$ cat config.mk
export PLATFORM = ihp-sg13g2
export DESIGN_NAME = cpu_controller
export DESIGN_NICKNAME = d
export VERILOG_FILES = /design/src/rtl/cpu_controller.sv
export SDC_FILE = /design/constraint.sdc
export NUM_CORES = 1
export LEC_CHECK = 0
export ABC_AREA = 1
export BUFFER_PORTS_ARGS = -buffer_cell sg13g2_buf_1
export CORE_ASPECT_RATIO = 1.75
export CORE_MARGIN = 35
export CORE_UTILIZATION = 30
export CTS_CLUSTER_SIZE = 5
export DETAILED_ROUTE_END_ITERATION = 10
export HOLD_SLACK_MARGIN = 0.08
export PLACE_DENSITY = 0.67
export SYNTH_ARGS = -nofsm -noshare
export SYNTH_HDL_FRONTEND = slang
export SYNTH_SLANG_ARGS = --single-unit
$ cat constraint.sdc
create_clock -name clk -period 1.4 [get_ports clk]
set_clock_uncertainty 0.05 [all_clocks]
set_input_delay 0.21 -clock clk [delete_from_list [all_inputs] [get_ports clk]]
set_output_delay 0.21 -clock clk [all_outputs]
set_load 0.005 [all_outputs]
$ cat src/rtl/cpu_controller.sv
// Purpose : Moore FSM sequencing the simple-CPU datapath (read, ALU, writeback) from a 16-bit instruction register.
// Latency : s sampled in WAIT -> busy (w=0) for 1..5 cycles depending on instruction, then back to WAIT.
// Backpr. : none; s and load are honoured in WAIT only and ignored in every other state.
//
// Ports: clk, rst_n (async active-low); s (start), load (IR capture), in[15:0] (instruction word);
//        w (idle/halted), readnum/writenum (register selects), vsel/shift/ALUop (2-bit selects),
//        write/loada/loadb/loadc/loads/asel/bsel (strobes/selects), sximm8/sximm5 (sign-extended IR fields).
// Build option: define CPU_CONTROLLER_HALT_EN to add a HALT state entered by opcode 111
//        (left only by reset); without it opcode 111 decodes as illegal.
module cpu_controller (
    input  logic        clk,
    input  logic        rst_n,
    input  logic        s,
    input  logic        load,
    input  logic [15:0] in,
    output logic        w,
    output logic [2:0]  readnum,
    output logic [2:0]  writenum,
    output logic [1:0]  vsel,
    output logic [1:0]  shift,
    output logic [1:0]  ALUop,
    output logic        write,
    output logic        loada,
    output logic        loadb,
    output logic        loadc,
    output logic        loads,
    output logic        asel,
    output logic        bsel,
    output logic [15:0] sximm8,
    output logic [15:0] sximm5
);

    typedef enum logic [2:0] {
        ST_WAIT      = 3'd0,
        ST_DECODE    = 3'd1,
        ST_WRITE_IMM = 3'd2,
        ST_GET_A     = 3'd3,
        ST_GET_B     = 3'd4,
        ST_ALU       = 3'd5,
`ifdef CPU_CONTROLLER_HALT_EN
        ST_WRITE_REG = 3'd6,
        ST_HALT      = 3'd7
`else
        ST_WRITE_REG = 3'd6
`endif
    } state_t;

    state_t      state_q, state_d;
    logic [15:0] ir_q, ir_d;

    // Instruction fields
    logic [2:0] opcode;
    logic [1:0] op;
    logic [2:0] rn, rd, rm;
    logic [1:0] sh;
    logic [4:0] opc_op;

    assign opcode = ir_q[15:13];
    assign op     = ir_q[12:11];
    assign rn     = ir_q[10:8];
    assign rd     = ir_q[7:5];
    assign sh     = ir_q[4:3];
    assign rm     = ir_q[2:0];
    assign opc_op = {opcode, op};

    assign sximm8 = {{8{ir_q[7]}}, ir_q[7:0]};
    assign sximm5 = {{11{ir_q[4]}}, ir_q[4:0]};

    // State and IR registers
    always_ff @(posedge clk or negedge rst_n) begin
        if (!rst_n) begin
            state_q <= ST_WAIT;
            ir_q    <= 16'h0000;
        end else begin
            state_q <= state_d;
            ir_q    <= ir_d;
        end
    end

    // Next state and IR capture. DECODE looks at ir_q one cycle after the
    // s edge, so a load on that same edge is already visible to it.
    always_comb begin
        state_d = state_q;
        ir_d    = ir_q;
        case (state_q)
            ST_WAIT: begin
                if (load) ir_d = in;
                if (s)    state_d = ST_DECODE;
            end
            ST_DECODE: begin
                state_d = ST_WAIT;
`ifdef CPU_CONTROLLER_HALT_EN
                if (opcode == 3'b111) begin
                    state_d = ST_HALT;
                end else
`endif
                begin
                    case (opc_op)
                        5'b110_10:                      state_d = ST_WRITE_IMM;
                        5'b110_00, 5'b101_11:           state_d = ST_GET_B;
                        5'b101_00, 5'b101_01, 5'b101_10: state_d = ST_GET_A;
                        default:                        state_d = ST_WAIT;
                    endcase
                end
            end
            ST_WRITE_IMM: state_d = ST_WAIT;
            ST_GET_A:     state_d = ST_GET_B;
            ST_GET_B:     state_d = ST_ALU;
            // CMP only updates status; nothing to write back
            ST_ALU:       state_d = (opc_op == 5'b101_01) ? ST_WAIT : ST_WRITE_REG;
            ST_WRITE_REG: state_d = ST_WAIT;
`ifdef CPU_CONTROLLER_HALT_EN
            ST_HALT:      state_d = ST_HALT;
`endif
            default:      state_d = ST_WAIT;
        endcase
    end

    // Moore outputs
    always_comb begin
        w        = 1'b0;
        readnum  = 3'd0;
        writenum = 3'd0;
        vsel     = 2'b00;
        shift    = 2'b00;
        ALUop    = 2'b00;
        write    = 1'b0;
        loada    = 1'b0;
        loadb    = 1'b0;
        loadc    = 1'b0;
        loads    = 1'b0;
        asel     = 1'b0;
        bsel     = 1'b0;
        case (state_q)
            ST_WAIT: w = 1'b1;
            ST_WRITE_IMM: begin
                writenum = rn;
                vsel     = 2'b01;
                write    = 1'b1;
            end
            ST_GET_A: begin
                readnum = rn;
                loada   = 1'b1;
            end
            ST_GET_B: begin
                readnum = rm;
                loadb   = 1'b1;
            end
            ST_ALU: begin
                shift = sh;
                // MOV Rd,Rm: zero the A side and ADD so the shifted B passes through
                if (opc_op == 5'b110_00) begin
                    asel  = 1'b1;
                    ALUop = 2'b00;
                end else begin
                    ALUop = op;
                end
                if (opc_op == 5'b101_01) loads = 1'b1;
                else                     loadc = 1'b1;
            end
            ST_WRITE_REG: begin
                writenum = rd;
                vsel     = 2'b11;
                write    = 1'b1;
            end
`ifdef CPU_CONTROLLER_HALT_EN
            ST_HALT: w = 1'b1;
`endif
            default: ;
        endcase
    end

endmodule

==> impl_metrics.py, run 1 <==
metrics = {
    "grt": {
        "grt_pass1_vias": 1031,
        "track_usage_pct": 3.377,
        "antenna_found_initial": 0,
        "grt_pass1_wl_um": 8013,
        "grt-ovfl-total": 0,
        "grt_max_degree": 9,
    },
    "place": {
        "port_buffers": 70,
        "dpl.hpwl_um": 5209,
        "gp_congestion": 0.5274,
        "placed_cells_incl_taps": 211,
    },
    "clock_network": {
        "htreeDepth": 2,
        "cts_sinks": 19,
        "clk_latency_ps": 180,
        "cts_buffers": 5,
        "clockBufferDepth": 2,
        "cts-root-buf": "buf_4",
        "hold_buffers": 0,
        "cts.clk_slew.worst_paths_ps": 40,
        "cts_tree": "done",
        "postCtsSetupRepairBufs": 0,
        "ctsResizeCount": 0,
    },
    "cells_and_area": {
        "final_common_cell": "buf_1",
        "multiInputGateArea_um2": 665.9,
        "fin_cells": 217,
        "final-seq-area_um2": 930.8,
        "final_nets": 238,
        "layout_common_cells": "buf_1, nand2_1, inv_1",
        "area_growth_pct": 17.54,
        "final.fill_count": 469,
        "diodes": 0,
        "layout-drive-gt1-share_pct": 4.608,
    },
    "status": {
        "outcome": "finished, final reports clean",
    },
    "synthesis": {
        "avgSynthCellArea_um2": 12.17,
        "seq_area_frac_synth_pct": 45.00,
        "synthesis.nets": 190,
        "synthCells": 170,
        "synth_area_um2": 2068,
        "ys_warn_count": 1,
        "synth.distinct_cells": 15,
        "synth-seq-cells": 19,
    },
    "sta": {
        "fmax_mhz": 808.0,
        "drv_fanout": 0,
        "drv_slew": 0,
        "min_period_ps": 1238,
        "hold_violations": 0,
        "tightestPinTransition_ps": 253.9,
        "rsz0062_at_grt": "no",
        "max_slew_margin_pct": 89.88,
        "layout_worst_path_cycle_share_pct": 88.40,
        "finalSetupTns_ps": 0,
        "setup_viol": 0,
    },
    "setup_path": {
        "cp-startpoint": "state_q[2]$_DFFE_PN0P_",
        "path_cells": "inv_1 > nor3_1 > nand2_1 > o21ai_1 > buf_1",
        "critical_path_class": "flip-flop to output port",
        "r2r_cells": 7,
        "r2r_setup_slack_ps": 310,
        "slowest_delay_ps": 240,
        "cp-end-kind": "output port",
        "r2r_end": "ir_q[14]$_DFFE_PN0P_",
        "crit_fanout": 5,
        "slowest_stage": "nor3_1",
        "worst_setup_path_start_kind": "flip-flop",
        "reg2reg_from": "state_q[1]$_DFFE_PN0P_",
        "critical_path_arrival_ps": 980,
        "crit_required_ps": 1140,
        "cp-endpoint": "writenum[0]",
    },
    "drt": {
        "wirelength_um": 5800,
        "first_pass_iters": 2,
        "drc": 0,
        "wl_metal4_um": 3,
        "wirelength_metal2_um": 3392,
        "drtIter0Drc": 40,
        "antenna_left": 0,
        "dr_total_vias": 1004,
        "metal3_length_um": 2404,
        "top_layer": "Metal4",
        "vias_per_cell": 4.627,
        "wl_per_cell_um": 26.73,
    },
    "power_and_ir_drop": {
        "p_sw_share_pct": 32.74,
        "seqPwrFrac_pct": 53.0,
        "p_leak_nw": 262.2,
        "internal-power_mw": 1.559,
        "clkPwrFrac_pct": 10.9,
        "ir_drop_uv": 23620,
        "power.density_nw_per_um2": 953.5,
        "combPwrFrac_pct": 36.1,
        "p_sw_uw": 759.0,
    },
    "die": {
        "die_x_um": 132.8,
        "core-area_um2": 6604,
        "die_h_um": 179.8,
        "pin_count": 72,
        "rows": 28,
        "n_tap_cell": 0,
        "initial_core_util_pct": 31.32,
        "die-area_um2": 23880,
    },
    "worst_hold_path": {
        "hp-class": "primary input to flip-flop",
    },
    "flow_run": {
        "max_cap_violations": 0,
    },
}
-- synth_stat cells --
library cell	number	area share, %
a21oi_1	2	0.88
nand2b_1	1	0.44
buf_1	34	12
nand2_2	1	0.53
nand2_1	33	12
dfrbpq_1	19	45
inv_1	32	8.4
buf_4	3	2.1
nor3_1	4	1.8
nand3_1	5	2.2
nor2_2	2	1.1
nor2_1	8	2.8
nor2b_1	3	1.3
tielo	1	0.35
o21ai_1	22	9.6
-- state kept, by name (all words and copies together), names as in the netlist --
register / count
ir_q: 16
state_q: 3
-- routing by layer --
| layer | up-vias | track usage [%] |
|---|---|---|
| Metal1 | 595 | - |
| Metal2 | 407 | 9.179 |
| Metal3 | 2 | 4.847 |
| Metal4 | 0 | 0 |
| Metal5 | - | 0 |
-- power groups by stage --
stage	Sequential (mW)	Clock, mW	Combinational, mW
final	1.23	0.253	0.836
after global routing	1.26	0.277	0.988
after CTS	1.24	0.258	0.884
after detailed placement	1.24	0	0.879
after global placement	1.24	0	0.867
after floorplan	1.21	0	0.582
-- per-stage QoR --
step	total power [mW]	cell area (um2)	hold slack [ps]	setup slack [ps]	utilization, %
6_report	2.318	2431	138.8	162.4	36.81
2_1_floorplan	1.796	2068	217.5	513.7	-
4_1_cts	2.377	2429	131.9	104.1	36.79
3_3_place_gp	2.102	2351	227.5	339.3	35.60
3_5_place_dp	2.122	2351	233.1	311.7	35.60
5_1_grt	2.525	2431	137.5	29.69	36.81
-- critical path, delay by kind of cell (launching register included) --
kind | cells | cell delay [ps]
buf+inv | 2 | 190
flops | 1 | 220
simple gates | 2 | 330
compound gates | 1 | 50
-- cell families (layout without fill, tap and decap cells) --
| family | Yosys count | count (layout) | share of synthesized area [%] |
|---|---|---|---|
| AOI/OAI and AO/OA | 24 | 24 | 10.53 |
| buffers and inverters | 69 | 116 | 22.46 |
| DFF | 19 | 19 | 45.00 |
| other | 1 | 1 | 0.3509 |
| and+or+nand+nor | 57 | 57 | 21.67 |
-- layout make-up --
class,count,share of cell area [%]
clock buffers,5,2.985
clock inverters,1,0.2239
inverters,32,7.239
multi-input cells,81,27.39
flip-flops and latches,19,38.28
tie cells,1,0.2985
repair buffers,78,23.58
-- worst min-delay path by stage --
stage	start	endpoint	slack, ps	cells after the start
floorplan	ir_q[10]$_DFFE_PN0P_	ir_q[10]$_DFFE_PN0P_	220	2
global placement	ir_q[9]$_DFFE_PN0P_	ir_q[9]$_DFFE_PN0P_	230	2
detailed placement	ir_q[9]$_DFFE_PN0P_	ir_q[9]$_DFFE_PN0P_	230	2
CTS	in[3]	ir_q[3]$_DFFE_PN0P_	130	3
global route	in[12]	ir_q[12]$_DFFE_PN0P_	140	3
finish	in[1]	ir_q[1]$_DFFE_PN0P_	140	3
No activity file was read; power rests on OpenSTA's default activity.
==> inputs of run 2 (changes only) <==
--- a/config.mk
+++ b/config.mk
@@ -7,13 +7,14 @@
 export LEC_CHECK = 0
 export ABC_AREA = 1
 export BUFFER_PORTS_ARGS = -buffer_cell sg13g2_buf_1
+export CAP_MARGIN = 20
 export CORE_ASPECT_RATIO = 1.75
 export CORE_MARGIN = 35
 export CORE_UTILIZATION = 30
 export CTS_CLUSTER_SIZE = 5
 export DETAILED_ROUTE_END_ITERATION = 10
 export HOLD_SLACK_MARGIN = 0.08
-export PLACE_DENSITY = 0.67
+export PLACE_DENSITY = 0.55
 export SYNTH_ARGS = -nofsm -noshare
 export SYNTH_HDL_FRONTEND = slang
 export SYNTH_SLANG_ARGS = --single-unit
==> run 2 against run 1 <==
Net effect:
- via count increased by 1.9%
- power is 0.95% higher
- setup slack got worse by 39 ps
- critical path depth decreased by 1
- final cell count up 0.46%
- global-route usage is 0.063 points higher
- utilization is 0.25 points higher
- flip-flop and latch count unchanged
- sequential power about the same
- routed wire length increased by 3.5%
- first-iteration DRC count fell by 40%
- die area unchanged
- critical path type unchanged
==> impl_metrics.py, run 2 (synthesis gave the netlist of run 1 again) <==
metrics = {
    "die": {
        "pin_count": 72,
        "core-area_um2": 6604,
        "rows": 28,
        "die-area_um2": 23880,
        "die_h_um": 179.8,
        "die_x_um": 132.8,
        "initial_core_util_pct": 31.32,
        "n_tap_cell": 0,
    },
    "setup_path": {
        "worst_setup_path_start_kind": "flip-flop",
        "cp-end-kind": "output port",
        "crit_fanout": 5,
        "critical_path_class": "flip-flop to output port",
        "critical_path_arrival_ps": 1020,
        "crit_required_ps": 1140,
    },
    "clock_network": {
        "postCtsSetupRepairBufs": 0,
        "clockBufferDepth": 2,
        "cts.clk_slew.worst_paths_ps": 40,
        "cts-root-buf": "buf_4",
        "hold_buffers": 0,
        "clk_latency_ps": 190,
        "cts_buffers": 5,
        "cts_sinks": 19,
        "htreeDepth": 2,
        "cts_tree": "done",
    },
    "power_and_ir_drop": {
        "p_leak_nw": 262.3,
        "ir_drop_uv": 27040,
        "power.density_nw_per_um2": 956.1,
    },
    "cells_and_area": {
        "largest_reg_flops": 16,
        "fin_cells": 218,
        "final_common_cell": "buf_1",
        "largest-register": "ir_q",
        "fin_util_pct": 37.06,
        "diodes": 0,
        "final_nets": 239,
        "final.fill_count": 464,
        "area_growth_pct": 18.33,
        "reg_top3": "ir_q: 16 flops, state_q: 3 flops",
        "layout-drive-gt1-share_pct": 5.505,
        "layout_common_cells": "buf_1, nand2_1, inv_1",
    },
    "grt": {
        "antenna_found_initial": 0,
        "grt-ovfl-total": 0,
        "grt_pass1_wl_um": 8208,
        "track_usage_pct": 3.440,
        "grt_pass1_vias": 1032,
        "grt_max_degree": 9,
    },
    "drt": {
        "vias_per_cell": 4.693,
        "dr_total_vias": 1023,
        "wl_per_cell_um": 27.54,
        "drc": 0,
        "antenna_left": 0,
        "wirelength_um": 6003,
        "drtIter0Drc": 24,
        "first_pass_iters": 4,
    },
    "sta": {
        "layout_worst_path_cycle_share_pct": 91.20,
        "rsz0062_at_grt": "no",
        "tightestPinTransition_ps": 250.9,
        "drv_fanout": 0,
        "fmax_mhz": 783.2,
        "drv_slew": 0,
        "max_slew_margin_pct": 89.99,
        "finalSetupTns_ps": 0,
        "min_period_ps": 1277,
        "setup_viol": 0,
        "hold_violations": 0,
    },
    "status": {
        "outcome": "finished, final reports clean",
    },
    "place": {
        "dpl.hpwl_um": 5283,
        "gp_congestion": 0.5558,
        "placed_cells_incl_taps": 212,
        "port_buffers": 70,
    },
    "worst_hold_path": {
        "hp-class": "primary input to flip-flop",
    },
    "flow_run": {
        "max_cap_violations": 0,
    },
}
run 2: changes by cell type in the layout (fill, tap and decap cells not counted), sizes merged:
cell and change:
buf +1
run 2: final timing paths:
| kind | slack, ps | startpoint | cells past startpoint | endpoint |
|---|---|---|---|---|
| min reg2reg | 250 | ir_q[10]$_DFFE_PN0P_ | 2 | ir_q[10]$_DFFE_PN0P_ |
| max | 120 | state_q[2]$_DFFE_PN0P_ | 4 | readnum[1] |
| min | 140 | in[14] | 3 | ir_q[14]$_DFFE_PN0P_ |
| max in group asynchronous | 710 | rst_n | 2 | ir_q[15]$_DFFE_PN0P_ |
| max reg2reg | 330 | state_q[1]$_DFFE_PN0P_ | 7 | ir_q[3]$_DFFE_PN0P_ |
| min in group asynchronous | 280 | rst_n | 1 | ir_q[7]$_DFFE_PN0P_ |
run 2: power by group:
part	switching (mW)	internal [mW]	total, mW
sequential	0.144	1.09	1.23
combinational	0.514	0.336	0.850
clock	0.123	0.133	0.256
total	0.781	1.56	2.34
run 2: what timing repair did:
action | in CTS | in global routing
endpoints found under the setup margin | 0 | 9
endpoints found under the hold margin | 0 | 0
gates resized for setup | 0 | 3
run 2: per-stage QoR:
step           hold WS, ps  total power [mW]  setup WS (ps)  instance area, um2
2_1_floorplan        217.5             1.796          513.7                2068
3_3_place_gp         229.7             2.106          289.7                2353
3_5_place_dp         239.3             2.121          286.0                2353
4_1_cts              133.7             2.380          77.05                2431
5_1_grt              131.6             2.547          17.30                2448
6_report             137.6             2.340          123.2                2448
run 2: final cells by class:
cell class	count	area, um2	share of cell area, %
clock inverter	1	5.443	0.2224
sequential	19	930.8	38.03
multi-input combinational	81	680.4	27.80
clock buffer	5	72.58	2.965
inverter	32	176.0	7.191
timing repair buffer	79	575.2	23.50
tie	1	7.258	0.2965
run 2: worst max-delay path, stage by stage (launching register included):
cell	delay, ps
dfrbpq_1	210
inv_1	110
nand3_1	250
o21ai_1	140
buf_1	120
run 2: metal layers:
| layer | part of all wire [%] | wire (um) | track usage [%] | vias up |
|---|---|---|---|---|
| Metal1 | - | - | - | 589 |
| Metal2 | 55 | 3294 | 8.696 | 434 |
| Metal3 | 45 | 2708 | 5.439 | 0 |
| Metal4 | 0 | 0 | 0 | 0 |
| Metal5 | 0 | 0 | 0 | - |
